[src/rtl/uart_pkg.sv]
// Shared UART definitions: parity codes, transmitter FSM states and the
// baud_select-to-divisor table derived from the system clock frequency.
package uart_pkg;

    localparam logic [1:0] PAR_NONE = 2'b00;
    localparam logic [1:0] PAR_EVEN = 2'b01;
    localparam logic [1:0] PAR_ODD  = 2'b10;
    localparam logic [1:0] PAR_MARK = 2'b11;

    localparam int BAUD_CNT_W = 18;

    typedef enum logic [2:0] {
        IDLE,
        START,
        DATA,
        PARITY,
        STOP
    } tx_state_t;

    // Each branch folds to a constant, so only an 8-entry mux is built.
    function automatic logic [BAUD_CNT_W-1:0] baud_divisor(input logic [2:0] sel,
                                                           input int clk_hz);
        logic [BAUD_CNT_W-1:0] div;
        case (sel)
            3'd0:    div = BAUD_CNT_W'((clk_hz + 150) / 300);
            3'd1:    div = BAUD_CNT_W'((clk_hz + 600) / 1200);
            3'd2:    div = BAUD_CNT_W'((clk_hz + 2400) / 4800);
            3'd3:    div = BAUD_CNT_W'((clk_hz + 4800) / 9600);
            3'd4:    div = BAUD_CNT_W'((clk_hz + 9600) / 19200);
            3'd5:    div = BAUD_CNT_W'((clk_hz + 19200) / 38400);
            3'd6:    div = BAUD_CNT_W'((clk_hz + 28800) / 57600);
            default: div = BAUD_CNT_W'((clk_hz + 57600) / 115200);
        endcase
        return div;
    endfunction

endpackage

[src/rtl/uart_sync_fifo.sv]
// Synchronous FIFO with count-based, registered full/empty flags and a
// one-cycle overflow pulse for writes that arrive while full.
module uart_sync_fifo #(
    parameter int DATA_W     = 8,
    parameter int FIFO_DEPTH = 4
) (
    input  logic              clk,
    input  logic              reset,
    input  logic              wr_en,
    input  logic [DATA_W-1:0] wr_data,
    input  logic              rd_en,
    output logic [DATA_W-1:0] rd_data,
    output logic              full,
    output logic              empty,
    output logic              ovf
);

    localparam int PTR_W = $clog2(FIFO_DEPTH);
    localparam logic [PTR_W:0]   CNT_ONE   = 1;
    localparam logic [PTR_W-1:0] PTR_ONE   = 1;
    localparam logic [PTR_W:0]   DEPTH_CNT = (PTR_W + 1)'(FIFO_DEPTH);

    logic [DATA_W-1:0] mem [FIFO_DEPTH];
    logic [PTR_W-1:0]  wr_ptr;
    logic [PTR_W-1:0]  rd_ptr;
    logic [PTR_W:0]    count;
    logic [PTR_W:0]    count_next;
    logic              push;
    logic              pop;

    // Fullness is judged on the registered flag, so a same-cycle pop never rescues a write.
    always_comb begin
        push       = wr_en && !full;
        pop        = rd_en && !empty;
        count_next = count;
        if (push && !pop) begin
            count_next = count + CNT_ONE;
        end else if (pop && !push) begin
            count_next = count - CNT_ONE;
        end
    end

    always_ff @(posedge clk or negedge reset) begin
        if (!reset) begin
            wr_ptr <= '0;
            rd_ptr <= '0;
            count  <= '0;
            full   <= 1'b0;
            empty  <= 1'b1;
            ovf    <= 1'b0;
        end else begin
            count <= count_next;
            full  <= (count_next == DEPTH_CNT);
            empty <= (count_next == '0);
            ovf   <= wr_en && full;
            if (push) begin
                wr_ptr <= wr_ptr + PTR_ONE;
            end
            if (pop) begin
                rd_ptr <= rd_ptr + PTR_ONE;
            end
        end
    end

    always_ff @(posedge clk) begin
        if (push) begin
            mem[wr_ptr] <= wr_data;
        end
    end

    assign rd_data = mem[rd_ptr];

endmodule

[src/rtl/uart_tx_fifo.sv]
// UART transmitter fed by a small FIFO; frames go out back-to-back with
// per-frame latched parity, stop-bit count and baud rate.
module uart_tx_fifo
    import uart_pkg::*;
#(
    parameter int DATA_W     = 8,
    parameter int FIFO_DEPTH = 4,
    parameter int CLK_HZ     = 50_000_000
) (
    input  logic              clk,
    input  logic              reset,
    input  logic [DATA_W-1:0] Tx_DATA,
    input  logic              Tx_WR,
    input  logic              Tx_EN,
    input  logic [2:0]        baud_select,
    input  logic [1:0]        parity_mode,
    input  logic              stop2,
    output logic              TxD,
    output logic              Tx_BUSY,
    output logic              Tx_FULL,
    output logic              Tx_EMPTY,
    output logic              Tx_OVF
);

    localparam logic [3:0]            LAST_BIT = 4'(DATA_W - 1);
    localparam logic [BAUD_CNT_W-1:0] BAUD_ONE = 1;

    logic                  wr_q;
    logic [DATA_W-1:0]     data_q;
    logic [DATA_W-1:0]     head;
    tx_state_t             state;
    logic [BAUD_CNT_W-1:0] baud_cnt;
    logic [BAUD_CNT_W-1:0] div_q;
    logic [3:0]            bit_cnt;
    logic [DATA_W-1:0]     shreg;
    logic [1:0]            par_q;
    logic                  stop2_q;
    logic                  par_bit;
    logic                  next_par;
    logic                  bit_done;
    logic                  last_stop;
    logic                  launch;

    // Host writes are registered once before reaching the FIFO.
    always_ff @(posedge clk or negedge reset) begin
        if (!reset) begin
            wr_q   <= 1'b0;
            data_q <= '0;
        end else begin
            wr_q   <= Tx_WR;
            data_q <= Tx_DATA;
        end
    end

    uart_sync_fifo #(
        .DATA_W     (DATA_W),
        .FIFO_DEPTH (FIFO_DEPTH)
    ) u_fifo (
        .clk     (clk),
        .reset   (reset),
        .wr_en   (wr_q),
        .wr_data (data_q),
        .rd_en   (launch),
        .rd_data (head),
        .full    (Tx_FULL),
        .empty   (Tx_EMPTY),
        .ovf     (Tx_OVF)
    );

    always_comb begin
        bit_done  = (baud_cnt == div_q - BAUD_ONE);
        last_stop = (bit_cnt == {3'b000, stop2_q});
        launch    = 1'b0;
        if (Tx_EN && !Tx_EMPTY) begin
            if (state == IDLE) begin
                launch = 1'b1;
            end else if (state == STOP && bit_done && last_stop) begin
                launch = 1'b1;
            end
        end
        case (parity_mode)
            PAR_EVEN: next_par = ^head;
            PAR_ODD:  next_par = ~^head;
            default:  next_par = 1'b1;
        endcase
    end

    // Launching a frame overrides whatever the case statement chose, which is
    // how the last stop bit hands over to the next start bit with no idle gap.
    always_ff @(posedge clk or negedge reset) begin
        if (!reset) begin
            state    <= IDLE;
            TxD      <= 1'b1;
            Tx_BUSY  <= 1'b0;
            baud_cnt <= '0;
            div_q    <= '0;
            bit_cnt  <= '0;
            shreg    <= '0;
            par_q    <= PAR_NONE;
            stop2_q  <= 1'b0;
            par_bit  <= 1'b0;
        end else begin
            if (state != IDLE) begin
                baud_cnt <= bit_done ? '0 : baud_cnt + BAUD_ONE;
            end
            case (state)
                IDLE: begin
                    TxD     <= 1'b1;
                    Tx_BUSY <= 1'b0;
                end
                START: begin
                    if (bit_done) begin
                        state   <= DATA;
                        TxD     <= shreg[0];
                        bit_cnt <= '0;
                    end
                end
                DATA: begin
                    if (bit_done) begin
                        if (bit_cnt == LAST_BIT) begin
                            bit_cnt <= '0;
                            if (par_q != PAR_NONE) begin
                                state <= PARITY;
                                TxD   <= par_bit;
                            end else begin
                                state <= STOP;
                                TxD   <= 1'b1;
                            end
                        end else begin
                            bit_cnt <= bit_cnt + 4'd1;
                            shreg   <= shreg >> 1;
                            TxD     <= shreg[1];
                        end
                    end
                end
                PARITY: begin
                    if (bit_done) begin
                        state   <= STOP;
                        TxD     <= 1'b1;
                        bit_cnt <= '0;
                    end
                end
                STOP: begin
                    if (bit_done) begin
                        if (!last_stop) begin
                            bit_cnt <= bit_cnt + 4'd1;
                        end else begin
                            state   <= IDLE;
                            Tx_BUSY <= 1'b0;
                            TxD     <= 1'b1;
                        end
                    end
                end
                default: begin
                    state   <= IDLE;
                    Tx_BUSY <= 1'b0;
                    TxD     <= 1'b1;
                end
            endcase
            if (launch) begin
                state    <= START;
                Tx_BUSY  <= 1'b1;
                TxD      <= 1'b0;
                baud_cnt <= '0;
                bit_cnt  <= '0;
                shreg    <= head;
                par_q    <= parity_mode;
                stop2_q  <= stop2;
                par_bit  <= next_par;
                div_q    <= baud_divisor(baud_select, CLK_HZ);
            end
        end
    end

endmodule

[config.mk]
export PLATFORM = ihp-sg13g2
export DESIGN_NAME = uart_tx_fifo
export DESIGN_NICKNAME = d
export VERILOG_FILES = /design/src/rtl/uart_pkg.sv /design/src/rtl/uart_sync_fifo.sv /design/src/rtl/uart_tx_fifo.sv
export SDC_FILE = /design/constraint.sdc
export NUM_CORES = 1
export LEC_CHECK = 0
export BUFFER_PORTS_ARGS = -buffer_cell sg13g2_buf_1
export CAP_MARGIN = 20
export CORE_MARGIN = 20
export CORE_UTILIZATION = 45
export CTS_BUF_LIST = sg13g2_buf_4 sg13g2_buf_8 sg13g2_buf_16
export DETAILED_ROUTE_END_ITERATION = 12
export GPL_TIMING_DRIVEN = 1
export MAX_ROUTING_LAYER = Metal4
export PLACE_DENSITY_LB_ADDON = 0.12
export SKIP_LAST_GASP = 1
export SLEW_MARGIN = 5
export SYNTH_ARGS = -nofsm -noshare
export SYNTH_HDL_FRONTEND = slang
export SYNTH_HIERARCHICAL = 1
export SYNTH_SLANG_ARGS = --single-unit
[constraint.sdc]
create_clock -name clk -period 1.9 [get_ports clk]
set_input_delay 0 -clock clk [delete_from_list [all_inputs] [get_ports clk]]
set_output_delay 0 -clock clk [all_outputs]
set_load 0.005 [all_outputs]
[ihp-sg13g2_excerpts/config.mk]
# Some lines of ihp-sg13g2/config.mk
# A value set with ?= is a default, which the design's own settings replace.
export DONT_USE_CELLS += \
sg13g2_lgcp_1 \
sg13g2_sighold \
sg13g2_slgcp_1 \
sg13g2_dfrbp_2
export CORE_MARGIN ?= 17.5
export PLACE_DENSITY ?= 0.65
export MIN_ROUTING_LAYER    ?= Metal2
export MAX_ROUTING_LAYER    ?= Metal5
[ihp-sg13g2_excerpts/tech.lef]
# Some lines of ihp-sg13g2/lef/sg13g2_tech.lef
LAYER Metal2
  TYPE ROUTING ;
  DIRECTION VERTICAL ;
  PITCH 0.48 ;
  WIDTH 0.20 ;
END Metal2
LAYER Metal3
  TYPE ROUTING ;
  DIRECTION HORIZONTAL ;
  PITCH 0.42 ;
  WIDTH 0.20 ;
END Metal3
LAYER Metal4
  TYPE ROUTING ;
  DIRECTION VERTICAL ;
  PITCH 0.48 ;
  WIDTH 0.20 ;
END Metal4
LAYER Metal5
  TYPE ROUTING ;
  DIRECTION HORIZONTAL ;
  PITCH 0.42 ;
  WIDTH 0.20 ;
END Metal5
# Some lines of ihp-sg13g2/lef/sg13g2_stdcell.lef
SITE CoreSite
  CLASS CORE ;
  SIZE 0.48 BY 3.78 ;
END CoreSite
[ihp-sg13g2_excerpts/setRC.tcl]
# Some lines of ihp-sg13g2/setRC.tcl
# kohm/um and pF/um, for estimates until the routed wires are extracted.
set_layer_rc -layer Metal2 -resistance 2.53519E-03 -capacitance 1.69121E-04
set_layer_rc -layer Metal3 -resistance 1.54329E-03 -capacitance 1.82832E-04
set_layer_rc -layer Metal4 -resistance 6.31424E-04 -capacitance 1.66454E-04
set_layer_rc -layer Metal5 -resistance 6.84051E-04 -capacitance 8.57431E-05
set_wire_rc -signal -resistance 2.07259E-03 -capacitance 1.73072E-04
set_wire_rc -clock -resistance 2.48603E-03 -capacitance 1.44812E-04
[ihp-sg13g2_excerpts/cells.lib]
/* An excerpt, not the whole library; the values are those that the flow read. It holds, for a
   selection of cell families, the type with the most total area after synthesis of the first run.
   It also covers part of the worst setup path after layout of the first run. Delay tables are given
   for some arcs of that path. Other cells, attributes and tables are omitted. */
/* ihp-sg13g2/lib/sg13g2_stdcell_typ_1p20V_25C.lib */
library (sg13g2_stdcell_typ_1p20V_25C) {
  delay_model : table_lookup;
  capacitive_load_unit (1,pf);
  leakage_power_unit : "1pW";
  time_unit : "1ns";
  voltage_unit : "1V";
  nom_temperature : 25;
  nom_voltage : 1.2;
  operating_conditions (sg13g2_stdcell_typ_1p20V_25C) {
    process : 1;
    temperature : 25;
    voltage : 1.2;
  }
  lu_table_template (TIMING_DELAY_7x7ds1) {
    variable_1 : input_net_transition;
    variable_2 : total_output_net_capacitance;
  }
  cell (sg13g2_and4_1) {
    area : 14.5152;
    pin (X) {
      direction : "output";
      function : "(A*B*C*D)";
      max_capacitance : 0.3;
      timing () {
        related_pin : "A";
        timing_sense : positive_unate;
        timing_type : combinational;
        cell_fall (TIMING_DELAY_7x7ds1) {
          index_1 ("0.0186, 0.0966, 0.174, 0.3294, 0.6408, 1.263, 2.5074");
          index_2 ("0.001, 0.0234, 0.039, 0.0648, 0.108, 0.18, 0.3");
          values ( \
            "0.0635453, 0.120534, 0.155371, 0.21257, 0.308107, 0.466955, 0.731735", \
            "0.0992837, 0.157571, 0.192563, 0.249784, 0.345322, 0.50417, 0.770305", \
            "0.12202, 0.182192, 0.217401, 0.274805, 0.370172, 0.529001, 0.793828", \
            "0.154092, 0.218794, 0.254021, 0.311256, 0.4069, 0.565896, 0.83096", \
            "0.195591, 0.268556, 0.304799, 0.361965, 0.457321, 0.615744, 0.880699", \
            "0.246705, 0.334222, 0.371727, 0.429846, 0.525374, 0.68388, 0.947813", \
            "0.300851, 0.410616, 0.453989, 0.516298, 0.612589, 0.772187, 1.03728" \
          );
        }
      }
    }
    pin (A) {
      direction : "input";
      capacitance : 0.00236977;
    }
    pin (B) {
      direction : "input";
      capacitance : 0.00249579;
    }
    pin (C) {
      direction : "input";
      capacitance : 0.00249119;
    }
    pin (D) {
      direction : "input";
      capacitance : 0.00249915;
    }
  }
  cell (sg13g2_dfrbpq_1) {
    area : 48.9888;
    cell_leakage_power : 510.516;
    pin (Q) {
      direction : "output";
      function : "IQ";
      max_capacitance : 0.3;
    }
    pin (CLK) {
      direction : "input";
      capacitance : 0.00276968;
    }
    pin (D) {
      direction : "input";
      capacitance : 0.00141962;
    }
    pin (RESET_B) {
      direction : "input";
      capacitance : 0.00508666;
    }
    ff (IQ,IQN) {
      clear : "RESET_B'";
      clocked_on : "CLK";
      next_state : "D";
    }
  }
  cell (sg13g2_mux2_1) {
    area : 18.144;
    cell_leakage_power : 246.339;
    pin (X) {
      direction : "output";
      function : "(!S*A0)+(S*A1)";
      max_capacitance : 0.3;
    }
    pin (A0) {
      direction : "input";
      capacitance : 0.00278055;
    }
    pin (A1) {
      direction : "input";
      capacitance : 0.00288461;
    }
    pin (S) {
      direction : "input";
      capacitance : 0.00505031;
    }
  }
  cell (sg13g2_nand2_2) {
    area : 10.8864;
    pin (Y) {
      direction : "output";
      function : "!(A*B)";
      max_capacitance : 0.6;
      timing () {
        related_pin : "A";
        timing_sense : negative_unate;
        timing_type : combinational;
        cell_fall (TIMING_DELAY_7x7ds1) {
          index_1 ("0.0186, 0.0966, 0.174, 0.3294, 0.6408, 1.263, 2.5074");
          index_2 ("0.001, 0.0468, 0.078, 0.1296, 0.216, 0.36, 0.6");
          values ( \
            "0.027759, 0.128487, 0.194985, 0.3049, 0.488909, 0.795165, 1.30555", \
            "0.0486642, 0.169885, 0.237191, 0.347275, 0.531201, 0.837848, 1.34838", \
            "0.0604594, 0.205843, 0.277278, 0.388975, 0.572965, 0.879277, 1.39052", \
            "0.0763355, 0.262417, 0.345925, 0.467489, 0.655471, 0.962134, 1.4726", \
            "0.099341, 0.346731, 0.452737, 0.598365, 0.809961, 1.12933, 1.64114", \
            "0.131764, 0.467953, 0.607116, 0.796369, 1.05556, 1.42464, 1.97195", \
            "0.178595, 0.631576, 0.82412, 1.07624, 1.41814, 1.88283, 2.53313" \
          );
        }
      }
    }
    pin (A) {
      direction : "input";
      capacitance : 0.00559162;
    }
    pin (B) {
      direction : "input";
      capacitance : 0.00571313;
    }
  }
  cell (sg13g2_nor2_1) {
    area : 7.2576;
    cell_leakage_power : 82.9235;
    pin (Y) {
      direction : "output";
      function : "!(A+B)";
      max_capacitance : 0.3;
    }
    pin (A) {
      direction : "input";
      capacitance : 0.00304068;
    }
    pin (B) {
      direction : "input";
      capacitance : 0.00291906;
    }
  }
  cell (sg13g2_o21ai_1) {
    area : 9.072;
    cell_leakage_power : 126.64;
    pin (Y) {
      direction : "output";
      function : "!((A1+A2)*B1)";
      max_capacitance : 0.3;
    }
    pin (A1) {
      direction : "input";
      capacitance : 0.00337155;
    }
    pin (A2) {
      direction : "input";
      capacitance : 0.0033406;
    }
    pin (B1) {
      direction : "input";
      capacitance : 0.00320963;
    }
  }
  cell (sg13g2_xnor2_1) {
    area : 14.5152;
    cell_leakage_power : 194.767;
    pin (Y) {
      direction : "output";
      function : "!(A^B)";
      max_capacitance : 0.3;
    }
    pin (A) {
      direction : "input";
      capacitance : 0.00562179;
    }
    pin (B) {
      direction : "input";
      capacitance : 0.00508831;
    }
  }
}
Use of the excerpt's cells after synthesis of the first run

Cells by type:

| cell                          | count | total area (um^2) |
|---|---|---|
| dfrbpq_1                      | 106   | 5192.8 |
| mux2_1                        | 72    | 1306.4 |
| xnor2_1                       | 36    | 522.5 |
| nor2_1                        | 43    | 312.1 |
| o21ai_1                       | 22    | 199.6 |
| and4_1                        | 4     | 58.1 |
| nand2_2                       | 2     | 21.8 |
| types not in the excerpt (35) | 223   | 2568.8 |
| all cells                     | 508   | 10182.0 |

Cell delays on the worst setup path of the routed design of the first run

Loads are pin plus wire capacitance. Wire resistance can move a delay away from a plain table lookup.

Path type: register -> register
Launch clock arrival: 0.3040 ns

Arcs:

| cell     | pins   | edges      | input wire delay (ns) | input slew (ns) | load capacitance (pF) | cell delay (ns) | output arrival (ns) |
|---|---|---|---|---|---|---|---|
| dfrbpq_2 | CLK->Q | rise->fall | 0.0000                | 0.0308          | 0.0183                | 0.1962          | 0.5002 |
| nor4_2   | A->Y   | fall->rise | 0.0002                | 0.0408          | 0.0068                | 0.1534          | 0.6538 |
| and4_1   | A->X   | rise->rise | 0.0000                | 0.1205          | 0.0154                | 0.2053          | 0.8592 |
| nand4_1  | B->Y   | rise->fall | 0.0002                | 0.0860          | 0.0038                | 0.1161          | 0.9754 |
| o21ai_1  | B1->Y  | fall->rise | 0.0000                | 0.0942          | 0.0199                | 0.1307          | 1.1062 |
| and4_2   | D->X   | rise->rise | 0.0005                | 0.2247          | 0.0097                | 0.2487          | 1.3554 |
| a21oi_2  | A2->Y  | rise->fall | 0.0001                | 0.0554          | 0.0081                | 0.0696          | 1.4250 |
| or2_2    | B->X   | fall->fall | 0.0001                | 0.0583          | 0.0275                | 0.1770          | 1.6021 |
| inv_8    | A->Y   | fall->rise | 0.0004                | 0.0701          | 0.0283                | 0.0379          | 1.6405 |
| nand2_2  | A->Y   | rise->fall | 0.0007                | 0.0299          | 0.0230                | 0.0804          | 1.7215 |
| and4_1   | A->X   | fall->fall | 0.0003                | 0.0821          | 0.0134                | 0.1247          | 1.8465 |
| a22oi_1  | A2->Y  | fall->rise | 0.0002                | 0.0541          | 0.0040                | 0.0926          | 1.9392 |
| nor2b_1  | B_N->Y | rise->rise | 0.0000                | 0.0793          | 0.0017                | 0.1019          | 2.0411 |

Arrival time: 2.0411 ns
Required time: 2.0814 ns
Path slack: 0.0403 ns

==> impl_metrics.yaml, run 1 <==
status:
  outcome: "finished, violations left"
  violations: "max-fanout violations"
clock_network:
  tritoncts: "built"
  cts.sinks: 106
  clk_latency_ps: 300
  cts.path.max_buffers: 2
  clk_pin_slew_worst_paths_ps: 30
  h-tree-depth: 4
  cts-root-buf: "buf_8"
  cts_buffers: 17
sta:
  fmax_mhz: 538
  drv_fanout: 1
  setup_viol: 0
  slew_viol_final: 0
  fin_ws_ps: 40.3
  rsz0062_at_grt: "yes"
  timing.final.crit_share_pct: 97.9
  slew_headroom_pct: 82.2
  fin_crit_ps: 1860
  fin_skew_ps: 8.53
  hold_viol: 0
  worst_pin_slew_ps: 445
setup_path:
  critPathTopFamily: "simple AND/OR/NAND/NOR gates"
  start_kind: "register"
  crit_path_top_delay_cell: "and4_2"
  cp-startpoint: "div_q[0]$_DFFE_PN0P_"
  timing.rr.start: "div_q[0]$_DFFE_PN0P_"
  critPathKind: "register to register"
  cp_data_arrival_time_ps: 2040
  required_ps: 2080
  worstPathMaxFanout: 6
  slowest_delay_ps: 250
  crit_chain: "nor4_2 -> and4_1 -> nand4_1 -> o21ai_1 -> and4_2 -> a21oi_2 -> or2_2 -> inv_8 -> nand2_2 -> and4_1 -> a22oi_1 -> nor2b_1"
  endpoint_kind: "register"
  path_buf_inv: 1
  cp_common_cell: "and4_1"
placement:
  portBuffers: 22
  routabilityCongestion: 0.592
  place_area_um2: 10600
  dp_slack_ps: -51.7
  place_hpwl_um: 11900
power:
  power-per-cell-area_nw_per_um2: 550
  leakagePower_uw: 0.719
  irDropWorstVdd_v: 0.0134
drt:
  route.metal4.wl_um: 420
  vias_per_cell: 5.99
  num_vias: 3913
  drt_iter0_drc: 193
  drc: 0
  wl_um: 15900
  wl_per_cell_um: 24.4
  first_pass_iters: 4
  antenna_left: 0
  wl_metal2_um: 8800
  wl_metal3_um: 6730
die:
  coreArea_um2: 22100
  start_util_pct: 46.0
  io-pin-count: 23
  chipWidth_um: 190
  std_cell_rows: 39
  die-height_um: 190
  tapCellCount: 0
  die_area_um2: 36300
final_layout:
  layout_commonest_cell: "dfrbpq_1"
  design_area_um2: 11900
  fillers: 1188
  fin_nets: 658
  diodes: 0
  final_cell_mix: "dfrbpq_1 (103), buf_1 (77), mux2_1 (71)"
  area_delta_synth_final_pct: 17.1
  drive_above_1_share_pct: 9.19
synth:
  seq_area_frac_synth_pct: 51.0
  synth_cell_types: 42
  ys_warn_count: 4
  synth_area_um2: 10200
  synthCells: 508
  syn_area_per_cell_um2: 20.0
  synth-seq-cells: 106
flow_run:
  max_cap_viol_count: 0
global_route:
  antenna_found_initial: 0
  grt_pass1_vias: 4044
  grt-ovfl-total: 0
  gr-usage-all-layers_pct: 8.60
  grt_pass1_wl_um: 25700
  grt_max_degree: 17
worst_hold_path:
  min_path_type: "primary input to async pin"
worst register-to-register path: stages, from the launching register on:
cell	delay, ps
dfrbpq_2	200
nor4_2	150
and4_1	210
nand4_1	120
o21ai_1	130
and4_2	250
a21oi_2	70
or2_2	180
inv_8	40
nand2_2	80
and4_1	120
a22oi_1	90
nor2b_1	100
cell families (layout without fill, tap and decap cells):
family,Yosys count,after routing,synth area share (%)
and+or+nand+nor,175,175,16.2
DFF,106,106,51.0
muxes,80,80,15.8
AOI/OAI and AO/OA,53,53,5.15
xor gates and xnor gates,50,50,7.13
buffers and inverters,43,157,4.62
other,1,32,0.0713
through the flow:
step | utilization, % | cells | power, uW | setup TNS, ps | hold WS, ps
2_1_floorplan | - | 539 | 4400 | -378 | 32.2
3_3_place_gp | 48.1 | 588 | 4610 | 0 | 83.5
3_5_place_dp | 48.1 | 588 | 4630 | -209 | 84.1
4_1_cts | 53.1 | 637 | 6630 | 0 | 39.7
5_1_grt | 53.9 | 653 | 6810 | -266 | 69.8
6_report | 53.9 | 653 | 6570 | 0 | 51.7
synth_stat cells (all sizes together):
master    n  area (um2)
nand3b    3        38.1
nand2    24         181
mux4      8         305
or3       3        38.1
or4       3        43.5
nand2b   10        96.2
buf      25         359
a21o      2        25.4
nor2b    10        94.3
nor3     16         174
o21ai    22         200
dfrbpq  106        5190
and4      5        74.4
nand4     8        87.1
a21oi    17         165
nor4      9         120
and2      8        72.6
tiehi     1        7.26
inv      18         111
a22oi    11         119
or2       5        45.4
mux2     72        1310
and3      4        50.8
nand3    21         191
nor2     46         345
a221oi    1        14.5
xor2     14         203
xnor2    36         523
layer usage:
metal | vias up | GRT usage (%) | part of all wire (%)
Metal3 | 75 | 9.49 | 42
Metal2 | 1723 | 16.1 | 55
Metal1 | 2115 | - | -
Metal5 | - | - | 0
Metal4 | 0 | 0 | 2.6
what timing repair did:
item,CTS,global route
hold buffers,17,0
endpoints found under the setup margin,19,39
hold endpoints to repair,16,0
resized for setup,4,8
pin swaps,0,9
setup buffers,0,16
layout make-up:
class,count,area [um2],area share (%)
Clock buffer,17,749,6.28
Tie cell,32,232,1.95
Inverter,18,111,0.928
Clock inverter,15,81.6,0.685
Timing Repair Buffer,107,1010,8.43
Sequential cell,106,5200,43.6
Multi-Input combinational cell,358,4550,38.2
sequential cells by signal, indices dropped and copies added (netlist names), 2 cells and up:
| signal | cells |
|---|---|
| u_fifo/rd_ptr | 2 |
| u_fifo/mem | 32 |
| u_fifo/count | 3 |
| shreg | 8 |
| div_q | 16 |
| u_fifo/wr_ptr | 2 |
| state | 3 |
| data_q | 8 |
| bit_cnt | 4 |
| baud_cnt | 18 |
| par_q | 2 |
worst paths after layout:
| path | end | slack (ps) | depth (start not counted) |
|---|---|---|---|
| max | u_fifo/empty$_DFF_PN1_ | 40 | 12 |
| min reg2reg | u_fifo/ovf$_DFF_PN0_ | 300 | 1 |
| min | data_q[1]$_DFF_PN0_ | 50 | 1 |
| min in group clk | baud_cnt[0]$_DFFE_PN0P_ | 90 | 4 |
| max reg2reg | u_fifo/empty$_DFF_PN1_ | 40 | 12 |
| max in group asynchronous | wr_q$_DFF_PN0_ | 1380 | 3 |
report_power, final:
group / internal, uW / switching (uW) / total [uW]
Combinational: 507 / 358 / 865
Clock: 1280 / 663 / 1950
Sequential: 3570 / 178 / 3750
Total: 5370 / 1200 / 6570
Note: power is estimated with default switching activity, not from simulation.
==> inputs of run 2 (changes only) <==
Settings changed: ABC_AREA set to 1.
==> run 2 against run 1 <==
The flow finishes with violations (max-fanout violations, negative setup slack). Clock power hardly changed. Area after synthesis fell by 2.6%. Register-to-register slack got worse by 380 ps. Sequential power about the same. Critical path depth grew 8. Critical endpoint is now u_fifo/full$_DFF_PN0_. Largest cell class unchanged. Highest routed layer unchanged.
==> impl_metrics.yaml, run 2 <==
setup_path:
  cp_data_arrival_time_ps: 2420
  cp_common_cell: "nand2_2"
  crit_path_top_delay_cell: "nand4_1"
  slowest_delay_ps: 190
  critPathTopFamily: "simple AND/OR/NAND/NOR gates"
  critPathKind: "register to register"
  path_buf_inv: 2
  start_kind: "register"
  required_ps: 2080
  worstPathMaxFanout: 3
  crit_chain: "nor2_2 -> nand4_1 -> nor3_2 -> nand4_1 -> nor3_2 -> nand2_2 -> nand2_1 -> nand2_1 -> xnor2_1 -> nor2_2 -> nand3_1 -> nand2_1 -> nand2_2 -> inv_2 -> nand2_2 -> inv_2 -> nand3_1 -> nand2_2 -> xnor2_1 -> nor2b_1"
  endpoint_kind: "register"
sta:
  worst_pin_slew_ps: 334
  setup_viol: 62
  fin_skew_ps: 3.30
  rsz0062_at_grt: "yes"
  hold_viol: 0
  fmax_mhz: 447
  slew_viol_final: 0
  timing.final.crit_share_pct: 118
  drv_fanout: 1
  fin_tns_setup_ps: -12680
  fin_ws_ps: -338
  fin_crit_ps: 2240
  slew_headroom_pct: 86.7
  holdWs_ps: 19.5
synth:
  synth_area_leaders: "dfrbpq_1 (52%), nand2_1 (11%), o21ai_1 (5.9%)"
  synthCells: 662
  seq_area_frac_synth_pct: 52.4
  synth_cell_types: 31
  synth_top_area_share_pct: 52.4
  synth_top_cells_by_count: "nand2_1 (150), dfrbpq_1 (106), inv_1 (82)"
  synth_top_area_cell: "dfrbpq_1"
  ys_warn_count: 4
  synth_area_um2: 9920
  synth_ff_type: "dfrbpq_1"
  syn_area_per_cell_um2: 15.0
  yosysMostFrequentCell: "nand2_1"
  synth-seq-cells: 106
power:
  power-per-cell-area_nw_per_um2: 553
  leakagePower_uw: 0.632
  irDropWorstVdd_v: 0.00971
die:
  die_area_um2: 35500
  std_cell_rows: 38
  coreArea_um2: 21200
  tapCellCount: 0
  start_util_pct: 46.7
  die-height_um: 188
  io-pin-count: 23
  chipWidth_um: 188
drt:
  antenna_left: 0
  vias_per_cell: 5.53
  drt_iter0_drc: 185
  drc: 0
  wl_per_cell_um: 19.8
  wl_um: 17000
  first_pass_iters: 4
  num_vias: 4758
status:
  outcome: "finished, violations left"
  violations: "max-fanout violations, negative setup slack"
flow_run:
  max_cap_viol_count: 0
placement:
  dp_slack_ps: -391
  routabilityCongestion: 0.595
  portBuffers: 22
  place_hpwl_um: 12800
clock_network:
  cts.path.max_buffers: 2
  clk_pin_slew_worst_paths_ps: 30
  tritoncts: "built"
  cts-root-buf: "buf_8"
  h-tree-depth: 4
  cts_buffers: 17
  cts.sinks: 106
  clk_latency_ps: 300
global_route:
  antenna_found_initial: 0
  grt-ovfl-total: 0
  grt_pass1_vias: 4731
  grt_pass1_wl_um: 27900
  grt_max_degree: 17
  gr-usage-all-layers_pct: 9.20
final_layout:
  final_cell_mix: "nand2_1 (138), buf_1 (115), dfrbpq_1 (104)"
  final_util_pct: 57.7
  layout_commonest_cell: "nand2_1"
  largest_register: "u_fifo/mem"
  drive_above_1_share_pct: 9.77
  largest_reg_flops: 32
  diodes: 0
  fin_nets: 865
  area_delta_synth_final_pct: 23.5
  reg_top3: "u_fifo/mem: 32 flops, baud_cnt: 18 flops, div_q: 16 flops"
worst_hold_path:
  min_path_type: "primary input to async pin"
==> run 2: layout make-up <==
type | instances | area [um2]
Clock inverter | 15 | 81.6
Sequential cell | 106 | 5200
Clock buffer | 17 | 749
Multi-Input combinational cell | 451 | 4080
Timing Repair Buffer | 154 | 1430
Fill cell | 1169 | 8990
Inverter | 85 | 475
Tie cell | 32 | 232
==> run 2: kinds of logic (layout without fill, tap and decap cells) <==
kind of cell	Yosys count	count (layout)	synth area share, %
AND/OR/NAND/NOR	299	299	24.4
XOR/XNOR	31	31	4.54
flip-flops	106	106	52.4
multiplexers	1	1	0.183
other	1	32	0.0732
AO/OA/AOI/OAI	120	120	11.3
buffers and inverters	104	271	7.10
==> run 2: what timing repair did <==
| action | in CTS | in global routing |
|---|---|---|
| gates cloned | 0 | 0 |
| endpoints found under the setup margin | 62 | 62 |
| endpoints found under the hold margin | 18 | 0 |
| hold buffers | 15 | 0 |
| pin swaps | 14 | 23 |
| setup buffers | 12 | 10 |
| gates resized for setup | 24 | 12 |
==> run 2: worst reg2reg max path: cells and delay by family (launching register included) <==
kind                   cells  stage delay, ps
buffers and inverters      2              90
XOR/XNOR                   2             230
flip-flops                 1             180
AND/OR/NAND/NOR           16            1640
==> run 2: path summary, 6_finish.rpt <==
kind,from,to,slack [ps],cells past startpoint
worst min register to register,par_bit$_DFFE_PN0P_,par_bit$_DFFE_PN0P_,290,2
worst min-delay path,reset,u_fifo/wr_ptr[1]$_DFFE_PN0P_,20,1
worst max register to register,div_q[1]$_DFFE_PN0P_,u_fifo/full$_DFF_PN0_,-340,20
max in group asynchronous,reset,baud_cnt[1]$_DFFE_PN0P_,1330,3
min in group clk,baud_select[1],div_q[5]$_DFFE_PN0P_,50,4
worst max-delay path,div_q[1]$_DFFE_PN0P_,u_fifo/full$_DFF_PN0_,-340,20
==> run 2: metal layers <==
metal   part of all wire, %  routed length [um]  track usage [%]  vias to the layer above
Metal1                    -                   -                -                     2570
Metal2                   56                9570             17.0                     2109
Metal4                  2.4                 415           0.0877                        0
Metal3                   41                7030             10.2                       79
Metal5                    0                   0                -                        -
==> run 2: power by group <==
| group | switching (uW) | total (uW) | internal, uW |
|---|---|---|---|
| sequential | 191 | 3780 | 3590 |
| clock | 663 | 1950 | 1280 |
| combinational | 580 | 1040 | 462 |
| total | 1430 | 6770 | 5330 |
==> run 2: per-stage QoR <==
| step | power [uW] | instances | instance area [um2] |
|---|---|---|---|
| after floorplan | 4500 | 693 | 10200 |
| after global placement | 4750 | 793 | 10900 |
| after detailed placement | 4790 | 793 | 10900 |
| after CTS | 6810 | 852 | 12100 |
| after global routing | 7080 | 860 | 12200 |
| final | 6770 | 860 | 12200 |
